===== src/rtl/serial_subtractor_ctrl.sv =====
// serial_subtractor_ctrl
// Bit-serial subtractor. One full_subtractor cell is time-shared across the
// operand bits, LSB first, with the borrow carried in a register between bits.
// Optional feature macro: SUB_BORROW_IN_EN adds the 'bin' initial-borrow port.
// Without the macro the initial borrow is constant 0.
`timescale 1ns/1ps

module full_subtractor (
   input  logic a,
   input  logic b,
   input  logic bin,
   output logic dout,
   output logic bout
);
   assign dout = a ^ b ^ bin;
   assign bout = (~a & b) | (~(a ^ b) & bin);
endmodule

module serial_subtractor_ctrl #(
   parameter int WIDTH = 8
) (
   input  logic             clk,
   input  logic             rst_n,
   input  logic             start,
   input  logic [WIDTH-1:0] a,
   input  logic [WIDTH-1:0] b,
`ifdef SUB_BORROW_IN_EN
   input  logic             bin,
`endif
   output logic             busy,
   output logic             done,
   output logic [WIDTH-1:0] diff,
   output logic             borrow_out
);

   localparam int CW = (WIDTH > 1) ? $clog2(WIDTH) : 1;
   localparam logic [CW-1:0] LAST_BIT = CW'(WIDTH - 1);

   typedef enum logic [1:0] {
      ST_IDLE = 2'd0,
      ST_RUN  = 2'd1,
      ST_DONE = 2'd2
   } state_t;

   state_t           state_r;
   state_t           state_s;
   logic [WIDTH-1:0] opa_r;
   logic [WIDTH-1:0] opa_s;
   logic [WIDTH-1:0] opb_r;
   logic [WIDTH-1:0] opb_s;
   logic [WIDTH-1:0] res_r;
   logic [WIDTH-1:0] res_s;
   logic             brw_r;
   logic             brw_s;
   logic [CW-1:0]    cnt_r;
   logic [CW-1:0]    cnt_s;
   logic             load_result_s;
   logic             init_borrow_s;
   logic             cell_dout_s;
   logic             cell_bout_s;

`ifdef SUB_BORROW_IN_EN
   assign init_borrow_s = bin;
`else
   assign init_borrow_s = 1'b0;
`endif

   // The single shared one-bit datapath cell
   full_subtractor u_cell (
      .a    (opa_r[0]),
      .b    (opb_r[0]),
      .bin  (brw_r),
      .dout (cell_dout_s),
      .bout (cell_bout_s)
   );

   // State and datapath registers
   always_ff @(posedge clk or negedge rst_n) begin
      if (!rst_n) begin
         state_r <= ST_IDLE;
         opa_r   <= '0;
         opb_r   <= '0;
         res_r   <= '0;
         brw_r   <= 1'b0;
         cnt_r   <= '0;
      end else begin
         state_r <= state_s;
         opa_r   <= opa_s;
         opb_r   <= opb_s;
         res_r   <= res_s;
         brw_r   <= brw_s;
         cnt_r   <= cnt_s;
      end
   end

   // Next-state and per-bit sequencing
   always_comb begin
      state_s       = state_r;
      opa_s         = opa_r;
      opb_s         = opb_r;
      res_s         = res_r;
      brw_s         = brw_r;
      cnt_s         = cnt_r;
      load_result_s = 1'b0;
      case (state_r)
         ST_IDLE: begin
            if (start) begin
               state_s = ST_RUN;
               opa_s   = a;
               opb_s   = b;
               brw_s   = init_borrow_s;
               cnt_s   = '0;
            end else begin
               state_s = ST_IDLE;
            end
         end
         ST_RUN: begin
            // Consume bit 0, build the result from the top down so the
            // first (LSB) result bit lands at bit 0 after WIDTH shifts.
            opa_s = {1'b0, opa_r[WIDTH-1:1]};
            opb_s = {1'b0, opb_r[WIDTH-1:1]};
            res_s = {cell_dout_s, res_r[WIDTH-1:1]};
            brw_s = cell_bout_s;
            if (cnt_r == LAST_BIT) begin
               state_s       = ST_DONE;
               load_result_s = 1'b1;
            end else begin
               state_s = ST_RUN;
               cnt_s   = cnt_r + CW'(1);
            end
         end
         ST_DONE: begin
            state_s = ST_IDLE;
         end
         default: begin
            state_s = ST_IDLE;
         end
      endcase
   end

   // Registered status and result outputs
   always_ff @(posedge clk or negedge rst_n) begin
      if (!rst_n) begin
         busy       <= 1'b0;
         done       <= 1'b0;
         diff       <= '0;
         borrow_out <= 1'b0;
      end else begin
         busy <= (state_s != ST_IDLE);
         done <= (state_s == ST_DONE);
         if (load_result_s) begin
            diff       <= res_s;
            borrow_out <= cell_bout_s;
         end else begin
            diff       <= diff;
            borrow_out <= borrow_out;
         end
      end
   end

endmodule


===== config.mk =====
export PLATFORM = asap7
export DESIGN_NAME = serial_subtractor_ctrl
export DESIGN_NICKNAME = d
export VERILOG_FILES = /design/src/rtl/serial_subtractor_ctrl.sv
export SDC_FILE = /design/constraint.sdc
export NUM_CORES = 1
export LEC_CHECK = 0
export BUFFER_PORTS_ARGS = -buffer_cell BUFx4_ASAP7_75t_R
export CAP_MARGIN = 25
export CORE_UTILIZATION = 57
export CORNER = TC
export CTS_CLUSTER_SIZE = 14
export DETAILED_ROUTE_END_ITERATION = 7
export PLACE_DENSITY = 0.81
export SYNTH_ARGS = -nofsm -noshare
export SYNTH_HDL_FRONTEND = slang
export SYNTH_SLANG_ARGS = --single-unit

===== constraint.sdc =====
# times in ps, capacitances in fF
create_clock -name clk -period 330 [get_ports clk]
set_clock_uncertainty 15 [all_clocks]
set_input_delay 33 -clock clk [delete_from_list [all_inputs] [get_ports clk]]
set_output_delay 33 -clock clk [all_outputs]
set_load 0.5 [all_outputs]

==> metrics.csv, run 1 <==
stage,metric,value,unit
cells_and_area,Inserted Diodes,0,
route,Final Routed Wirelength,449,µm
synthesis,Synth Warn #,1,
cells_and_area,"commonest cells after routing, fill and taps aside","DFFASRHQNx1 (39), TIEHIx1 (39), INVx1 (29), BUFx4 (29), AOI21x1 (20)",
worst_setup_path,kind of critical path,reg2reg,
cells_and_area,fin area,34.0,µm²
clock_network,clock-pin slew on the worst setup and hold paths,38,ps
worst_setup_path,critical path's top delay family,flip-flops,
pwr,Max VDD drop,4.55,mV
die,DIE AREA,79.7,µm²
worst_setup_path,critical path peak fanout,18,
sta,fin crit share,86.1,%
global_route,global route total overflow,0,
place,HPWL Detailed,327,µm
global_route,largest net degree at the start of global routing,40,
clock_network,Worst-Skew Late Latency,54,ps
die,Initial Util,59.1,%
route,DR iter-0 viols,48,
worst_setup_path,crit path DAT,306,ps
worst_setup_path,"slowest stage delay, CP",98,ps
sta,RSZ-0062 raised after global routing,no,
synthesis,Avg Synthesized Cell Area,0.154,µm²
sta,worst rel slew slack,47.9,%
place,RD Place Congestion,0.500,
worst_setup_path,Critical Path RT,352,ps
worst_setup_path,"Critical Path, Cell by Cell",BUFx6f -> NOR2x2 -> AND4x1 -> BUFx3 -> OA21x2,
synthesis,Cells after Synth,178,
synthesis,top-area cell type share of the netlist area,54.1,%
die,overall die width,8.93,µm
pwr,Pwr Density,22400,nW/µm²
global_route,vias in the first global route,1733,
worst_setup_path,Setup crit end kind,flip-flop,
cells_and_area,share of post-route cells with drive strength above 1,30.7,%
synthesis,post-synthesis cell area,27.4,µm²
sta,"Hold Violations, Final",0,
cells_and_area,Final Net Count,270,
clock_network,total CTS buffers,5,
worst_setup_path,Setup crit start kind,flip-flop,
clock_network,PostCTS Resize Cnt,0,
sta,Slew @ Worst Pin,167,ps
global_route,first-pass GRT wire length,748,µm
cells_and_area,P&R area growth vs syn,24.1,%
worst_setup_path,slowest CP cell,DFFASRHQNx1,
route,post-DR wirelength/cell,1.49,µm
synthesis,synth unique cells,28,
job,maxcap violations,0,
route,DR vias/cell,6.14,
synthesis,register area share after synthesis,54.1,%
sta,Setup TNS Final,0,ps
pwr,Lkg Pwr,21.3,nW
die,row count,25,
route,post-route ant nets,0,
synthesis,Synth area leaders,"DFFASRHQNx1 (54%), AOI21x1 (8.5%), OA211x2 (6.4%), INVx1 (4.6%), OR3x1 (4.5%)",
synthesis,"area leader, netlist",DFFASRHQNx1,
clock_network,Post-CTS Setup Bufs,0,
synthesis,#FFs+latches synth,39,
route,TritonRoute pass-1 iters,3,
die,Core ar.,46.3,µm²
sta,worst hold slack,3.92,ps
clock_network,CTS root buffer,BUFx2,
clock_network,H-tree depth,2,
worst_hold_path,Hold WC Path Type,in2reg,
global_route,total track usage,7.43,%
place,PortBufs,29,
route,DRC,0,
synthesis,Synth async-reset ratio,100,%
sta,final-report max-slew violation count,0,
place,Area after DPL,32.8,µm²
die,die height,8.93,µm
worst_setup_path,CP bufs+invs,2,
sta,Max Fclk,3520,MHz
synthesis,Post-synth top flop,DFFASRHQNx1,
clock_network,clk sinks,39,
sta,fin crit period,284,ps
clock_network,Clock Path Buffers,2,
run_status,outcome,"finished, final reports clean",
die,I/O pins,30,
route,vias after detailed routing,1849,
sta,# setup viols final,0,
clock_network,CTS tree,built,
flip-flops by register name, summed over array words and instances (netlist names):
name and cells:
borrow_out 1, brw_r 1, busy 1, cnt_r 3
diff 8, done 1, opa_r 8, opb_r 8
res_r 7, state_r 1
cells in the mapped netlist, types with 2 or more instances:
master,count
AND2x2,2
AND3x1,6
AO21x1,3
AO32x1,3
AOI21x1,20
BUFx2,5
BUFx3,3
BUFx6f,2
DFFASRHQNx1,39
INVx1,29
INVx3,2
NAND2x1,10
NOR2x1,2
OA211x2,15
OA21x2,9
OAI21x1,3
OR3x1,14
where the power goes:
part	switching, mW	internal [mW]	leakage, nW
clock network	0.0457	0.0394	0.964
logic	0.177	0.191	13.3
registers	0.0636	0.244	7.09
total	0.287	0.474	21.3
per-stage QoR:
stage / power, mW / instances / setup slack (ps) / util (%)
3_3_place_gp: 0.671 / 288 / 54.5 / 70.8
5_1_grt: 0.787 / 301 / 34.8 / 73.4
4_1_cts: 0.760 / 301 / 45.7 / 73.4
6_report: 0.761 / 301 / 45.7 / 73.4
2_1_floorplan: 0.621 / 216 / 81.4 / -
3_5_place_dp: 0.678 / 288 / 50.9 / 70.8
cells by family (layout without fill, tap and decap cells):
logic type / after synthesis / count (layout) / share of synthesized area (%)
and+or+nand+nor: 38 / 38 / 12.6
adders and majority gates: 1 / 1 / 0.746
buffers and inverters: 44 / 79 / 9.59
other: 1 / 39 / 0.160
AOI/OAI and AO/OA: 55 / 55 / 22.9
DFF: 39 / 39 / 54.1
area by class of cell:
cell class                 instances  area, µm²
clock inverter                     1     0.0729
fill                             236       12.3
inverter                          32       1.47
multi-input combinational         94       9.90
tie                               39       1.71
timing repair buffer              39       3.82
clock buffer                       7      0.744
tap                               50       1.46
sequential                        39       14.8
final timing paths:
path                            startpoint        to  slack (ps)  depth (start not counted)
worst max register to register  state_r[0]   diff[2]          46                          5
worst min register to register    opa_r[6]  opa_r[6]          41                          1
max in group asynchronous            rst_n  opa_r[3]         236                          3
worst max-delay path            state_r[0]   diff[2]          46                          5
min in group asynchronous            rst_n   diff[3]          27                          3
worst min-delay path                  a[4]  opa_r[4]           4                          4
timing repair:
| item | CTS | global route |
|---|---|---|
| hold buffers | 5 | 0 |
| endpoints found under the hold margin | 42 | 0 |
| endpoints found under the setup margin | 0 | 0 |
worst reg2reg max path, stage by stage (launching register included):
cell	delay (ps)
DFFASRHQNx1	98
BUFx6f	39
NOR2x2	15
AND4x1	32
BUFx3	37
OA21x2	32
per-layer routing:
layer,global-route usage (%),routed length (µm),up-vias
M6,0,0,0
M2,16.7,161,1008
M3,13.9,218,119
M7,0,0,-
M5,3.30,26,0
M4,2.73,43,26
M1,-,-,696
(Power assumes the default switching activity.)
==> run 2: changes to the inputs <==
--- a/config.mk
+++ b/config.mk
@@ -11,6 +11,7 @@
 export CORNER = TC
 export CTS_CLUSTER_SIZE = 14
 export DETAILED_ROUTE_END_ITERATION = 7
+export GPL_TIMING_DRIVEN = 0
 export PLACE_DENSITY = 0.81
 export SYNTH_ARGS = -nofsm -noshare
 export SYNTH_HDL_FRONTEND = slang
==> metrics.csv, run 2 (synthesis results as in run 1) <==
stage,metric,value,unit,change
sta,worst rel slew slack,47.0,%,-0.91 points
cells_and_area,Storage cell area,14.8,µm²,unchanged
route,DR vias/cell,5.92,,-3.6%
global_route,largest net degree at the start of global routing,40,,unchanged
worst_setup_path,slowest CP cell,DFFASRHQNx1,,
worst_setup_path,crit path DAT,292,ps,-15 ps
clock_network,Worst-Skew Late Latency,56,ps,+3 ps
clock_network,PostCTS Resize Cnt,0,,unchanged
cells_and_area,share of post-route cells with drive strength above 1,35.1,%,+4.4 points
clock_network,clk sinks,39,,unchanged
worst_setup_path,kind of critical path,reg2reg,,
worst_setup_path,"slowest stage delay, CP",76,ps,-22 ps
pwr,Comb power frac,51.5,%,+3.1 points
route,M4 wire len,49,µm,+14%
pwr,Lkg Pwr,22.8,nW,+7.0%
cells_and_area,Inserted Diodes,0,,unchanged
run_status,outcome,"finished, final reports clean",,
cells_and_area,P&R area growth vs syn,28.6,%,
place,Area after DPL,33.4,µm²,+2.0%
pwr,Pwr Density,21700,nW/µm²,-3.1%
cells_and_area,area of the multi-input gates,9.90,µm²,unchanged
clock_network,H-tree depth,2,,unchanged
route,M2 WL,169,µm,+5.0%
die,overall die width,8.93,µm,unchanged
global_route,total track usage,7.55,%,+0.11 points
clock_network,total CTS buffers,5,,unchanged
route,TritonRoute pass-1 iters,3,,unchanged
worst_setup_path,CP bufs+invs,3,,+1
cells_and_area,"commonest cells after routing, fill and taps aside","DFFASRHQNx1 (39), TIEHIx1 (39), INVx1 (29), BUFx4 (29), BUFx2 (25)",,
sta,fin crit period,270,ps,-13.8 ps
sta,# setup viols final,0,,unchanged
worst_setup_path,Critical Path RT,351,ps,about the same
pwr,switching power total,293,µW,+2.3%
sta,Max Fclk,3700,MHz,+5.1%
clock_network,Clock Path Buffers,2,,unchanged
die,row count,25,,unchanged
worst_setup_path,critical path's top delay family,compound AO/OA/AOI/OAI gates,,
place,PortBufs,29,,unchanged
cells_and_area,Final Net Count,287,,+6.3%
pwr,clock power share,9.5,%,-1.7 points
worst_setup_path,critical path peak fanout,10,,-8
clock_network,clock-pin slew on the worst setup and hold paths,40,ps,+2 ps
cells_and_area,fin area,35.2,µm²,+3.6%
clock_network,CTS root buffer,BUFx2,,
route,Final Routed Wirelength,458,µm,+2.0%
cells_and_area,# fillers,247,,+4.7%
pwr,switch share,38.4,%,+0.73 points
route,DRC,0,,unchanged
die,die height,8.93,µm,unchanged
worst_hold_path,Hold WC Path Type,in2reg,,
global_route,vias in the first global route,1749,,+0.92%
pwr,Max VDD drop,5.08,mV,+12%
worst_setup_path,Setup crit end kind,flip-flop,,
route,DR WL M3,213,µm,-2.3%
global_route,first-pass GRT wire length,763,µm,+2.0%
global_route,global route total overflow,0,,unchanged
die,Core ar.,46.3,µm²,unchanged
sta,fin crit share,82.0,%,-4.2 points
pwr,Reg power frac,39.0,%,-1.4 points
sta,Slew @ Worst Pin,170,ps,+2.92 ps
job,maxcap violations,0,,unchanged
cells_and_area,biggest regs,"diff: 8 flops, opa_r: 8 flops, opb_r: 8 flops",,
pwr,Int Pwr,470,µW,-0.77%
sta,worst hold slack,2.17,ps,-1.75 ps
die,DIE AREA,79.7,µm²,unchanged
sta,final-report max-slew violation count,0,,unchanged
route,vias after detailed routing,1884,,+1.9%
sta,RSZ-0062 raised after global routing,no,,
route,post-route ant nets,0,,unchanged
place,RD Place Congestion,0.516,,+3.1%
place,HPWL Detailed,325,µm,-0.64%
sta,Setup TNS Final,0,ps,unchanged
die,Initial Util,59.1,%,unchanged
worst_setup_path,Setup crit start kind,flip-flop,,
route,post-DR wirelength/cell,1.44,µm,-3.4%
die,I/O pins,30,,unchanged
route,DR iter-0 viols,31,,-35%
clock_network,CTS tree,built,,
sta,"Hold Violations, Final",0,,unchanged
worst_setup_path,"Critical Path, Cell by Cell",INVx2 -> OAI21x1 -> INVx3 -> BUFx6f -> OA211x2 -> AOI21x1,,
## run 2: worst min-delay path, stage by stage
cell and delay (ps):
BUFx4 22, INVx1 7, OA211x2 25, AOI21x1 8
## run 2: through the flow
stage / utilization (%) / power [mW] / worst slack [ps] / std cells
6_report: 76.0 / 0.764 / 59.5 / 318
5_1_grt: 76.0 / 0.795 / 50.9 / 318
4_1_cts: 74.6 / 0.765 / 59.9 / 309
3_5_place_dp: 72.2 / 0.695 / 62.6 / 295
3_3_place_gp: 72.2 / 0.690 / 63.7 / 295
2_1_floorplan: - / 0.621 / 81.4 / 216
## run 2: final timing paths
kind / from / end / slack (ps) / cells after the start
worst min-delay path: a[1] / opa_r[1] / 2 / 4
worst min register to register: opa_r[3] / opa_r[3] / 39 / 1
min in group asynchronous: rst_n / diff[3] / 22 / 3
worst max-delay path: state_r[0] / opa_r[0] / 60 / 6
worst max register to register: state_r[0] / opa_r[0] / 60 / 6
max in group asynchronous: rst_n / opb_r[1] / 237 / 3
## run 2: power groups by stage
| stage | sequential (mW) | combinational (mW) | clock [mW] |
|---|---|---|---|
| after floorplan | 0.296 | 0.324 | 0 |
| after global placement | 0.302 | 0.387 | 0 |
| after detailed placement | 0.304 | 0.392 | 0 |
| after CTS | 0.298 | 0.393 | 0.0736 |
| after global routing | 0.303 | 0.414 | 0.0784 |
| final | 0.298 | 0.393 | 0.0724 |
## run 2: final cells by class
cell class,instances,share of cell area [%]
Tie cell,39,4.85
Timing Repair Buffer,44,11.5
Sequential cell,39,42.0
Buffer,12,3.27
Multi-Input combinational cell,94,28.1
Clock buffer,5,1.04
Inverter,32,4.19
Clock inverter,3,0.829
Tap cell,50,4.14
## run 2: metal layers
metal / part of all wire (%) / track usage, %
M7: 0 / 0
M2: 37 / 17.7
M3: 47 / 14.1
M4: 11 / 2.73
M6: 0 / 0
M5: 5.7 / 2.69
## run 2: timing repair
item | 4_1_cts | 5_1_grt
setup buffers | 0 | 0
hold buffers | 6 | 9
endpoints found under the setup margin | 0 | 0
endpoints found under the hold margin | 44 | 9
==> run 3: changes to the inputs <==
==> constraint.sdc (replaced) <==
# times in ps, capacitances in fF
create_clock -name clk -period 270 [get_ports clk]
set_clock_uncertainty 15 [all_clocks]
set_input_delay 27 -clock clk [delete_from_list [all_inputs] [get_ports clk]]
set_output_delay 27 -clock clk [all_outputs]
set_load 0.5 [all_outputs]
==> metrics.csv, run 3 (synthesis results as in run 1) <==
stage,metric,value,unit,change
route,post-DR wirelength/cell,1.44,µm,+0.13%
sta,# setup viols final,0,,unchanged
route,Final Routed Wirelength,473,µm,+3.3%
worst_setup_path,reg-to-reg startpoint,state_r[0],,
global_route,total track usage,7.86,%,+0.32 points
worst_setup_path,kind of critical path,reg2reg,,
place,RD Place Congestion,0.516,,unchanged
cells_and_area,"commonest cells after routing, fill and taps aside","DFFASRHQNx1 (39), TIEHIx1 (39), BUFx2 (30), INVx1 (29), BUFx4 (29)",,
cells_and_area,Final Net Count,297,,+3.5%
sta,RSZ-0062 raised after global routing,no,,
route,DR vias/cell,6.02,,+1.5%
worst_setup_path,Critical Path RT,296,ps,-55 ps
global_route,global route total overflow,0,,unchanged
die,DIE AREA,79.7,µm²,unchanged
worst_setup_path,Setup crit start kind,flip-flop,,
worst_hold_path,hold path depth,4,,unchanged
worst_setup_path,Setup crit end kind,flip-flop,,
pwr,switch share,38.1,%,-0.27 points
worst_setup_path,critical path peak fanout,10,,unchanged
cells_and_area,Post-Layout Cell Count,328,,+3.1%
clock_network,Worst-Skew Late Latency,55,ps,about the same
die,I/O pins,30,,unchanged
sta,worst rel slew slack,47.2,%,+0.17 points
worst_setup_path,R2R depth,6,,unchanged
route,vias after detailed routing,1973,,+4.7%
pwr,Max VDD drop,5.97,mV,+18%
sta,final-report max-slew violation count,0,,unchanged
sta,fin crit share,97.0,%,+15 points
global_route,largest net degree at the start of global routing,40,,unchanged
clock_network,Clock Path Buffers,2,,unchanged
pwr,Pwr Density,26500,nW/µm²,+22%
place,placed cell count,295,,unchanged
die,row count,25,,unchanged
die,Initial Util,59.1,%,unchanged
die,Core ar.,46.3,µm²,unchanged
worst_setup_path,"Critical Path, Cell by Cell",BUFx6f -> NOR2x2 -> AND4x1 -> BUFx5 -> BUFx6f -> OA21x2,,
sta,"Hold Violations, Final",0,,unchanged
clock_network,clock-pin slew on the worst setup and hold paths,38,ps,-2 ps
clock_network,CTS tree,built,,
place,PortBufs,29,,unchanged
route,TritonRoute pass-1 iters,3,,unchanged
worst_setup_path,critical path's top delay family,buffers and inverters,,
global_route,vias in the first global route,1853,,+5.9%
worst_hold_path,Worst Hold Endpoint,cnt_r[2],,
sta,Max Fclk,3820,MHz,+3.2%
route,DR iter-0 viols,39,,+26%
cells_and_area,share of post-route cells with drive strength above 1,37.4,%,+2.3 points
run_status,outcome,"finished, final reports clean",,
pwr,Comb power frac,52.5,%,+1.0 points
worst_setup_path,reg-to-reg endpoint,diff[2],,
place,HPWL Detailed,325,µm,unchanged
pwr,total power,955,µW,+25%
worst_setup_path,CP bufs+invs,3,,unchanged
cells_and_area,# fillers,237,,-4.0%
worst_setup_path,"slowest stage delay, CP",80,ps,+3 ps
global_route,first-pass GRT wire length,793,µm,+3.9%
pwr,Lkg Pwr,23.8,nW,+4.4%
cells_and_area,P&R area growth vs syn,31.8,%,
pwr,switching power total,364,µW,+24%
pwr,Reg power frac,38.2,%,-0.8 points
clock_network,CTS root buffer,BUFx2,,
pwr,clock power share,9.3,%,-0.2 points
route,DRC,0,,unchanged
clock_network,clk sinks,39,,unchanged
sta,Slew @ Worst Pin,169,ps,-0.535 ps
cells_and_area,biggest regs,"diff: 8 flops, opa_r: 8 flops, opb_r: 8 flops",,
die,overall die width,8.93,µm,unchanged
worst_hold_path,Hold WC Path Type,in2reg,,
pwr,Int Pwr,591,µW,+26%
worst_hold_path,worst hold start,start,,
sta,fin crit period,262,ps,-8.43 ps
worst_setup_path,slowest CP cell,DFFASRHQNx1,,
route,post-route ant nets,0,,unchanged
cells_and_area,Inserted Diodes,0,,unchanged
clock_network,H-tree depth,2,,unchanged
job,maxcap violations,0,,unchanged
worst_setup_path,crit path DAT,288,ps,-4 ps
die,die height,8.93,µm,unchanged
clock_network,total CTS buffers,5,,unchanged
worst_setup_path,most frequent CP cell,BUFx6f,,
worst_setup_path,Reg2Reg Setup Slack,8,ps,-52 ps
[run 3: cell count changes in the layout (fill, tap and decap cells not counted), sizes merged]
cell,before,now
BUF,61,71
[run 3: layer usage]
layer  GRT usage [%]  wire length (µm)  vias up
M7                 0                 0        -
M5              2.91                24        0
M3              15.3               230      120
M4              2.68                45       28
M1                 -                 -      750
M2              17.7               172     1075
M6                 0                 0        0
[run 3: tightest hold or removal path: cells and delay by family]
kind                   cells  cell delay [ps]
and+or+nand+nor            1               22
buffers and inverters      2               36
AOI/OAI and AO/OA          1                9
[run 3: timing repair]
item	CTS	global route
pin swaps	0	1
gates resized for setup	2	1
setup endpoints to repair	1	12
hold endpoints to repair	57	0
hold buffers	21	0
setup buffers	0	5
[run 3: how the worst max path moves through the flow]
stage                from         end  slack (ps)  cells past startpoint
3_3_place_gp   state_r[0]    opa_r[0]           4                      6
2_1_floorplan  state_r[0]  borrow_out          21                      6
5_1_grt        state_r[0]    opa_r[1]           2                      6
4_1_cts        state_r[0]    opa_r[0]      -0.002                      6
6_report       state_r[0]     diff[2]           8                      6
3_5_place_dp   state_r[0]    opa_r[0]           3                      6
[run 3: layout make-up]
class / count / area, µm² / area share, %
flip-flops and latches: 39 / 14.8 / 41.0
multi-input cells: 94 / 9.90 / 27.5
repair buffers: 55 / 4.93 / 13.7
tie cells: 39 / 1.71 / 4.73
inverters: 32 / 1.47 / 4.09
well taps: 50 / 1.46 / 4.05
plain buffers: 11 / 1.14 / 3.16
clock buffers: 5 / 0.365 / 1.01
clock inverters: 3 / 0.292 / 0.809
[run 3: metrics by stage]
stage	area, µm²	setup TNS (ps)	util (%)	hold slack, ps	setup WS [ps]
3_5_place_dp	33.4	0	72.2	34.2	2.59
2_1_floorplan	29.0	0	-	-9.16	21.4
6_report	36.0	0	77.9	4.35	7.98
5_1_grt	36.0	0	77.9	2.57	1.73
3_3_place_gp	33.4	0	72.2	33.5	3.72
4_1_cts	35.7	-0.00216	77.0	3.05	-0.00216
[run 3: power groups by stage]
stage | sequential, mW | clock, mW | combinational [mW]
2_1_floorplan | 0.362 | 0 | 0.396
3_3_place_gp | 0.369 | 0 | 0.474
4_1_cts | 0.364 | 0.0899 | 0.487
6_report | 0.365 | 0.0886 | 0.501
5_1_grt | 0.370 | 0.0958 | 0.526
3_5_place_dp | 0.371 | 0 | 0.479
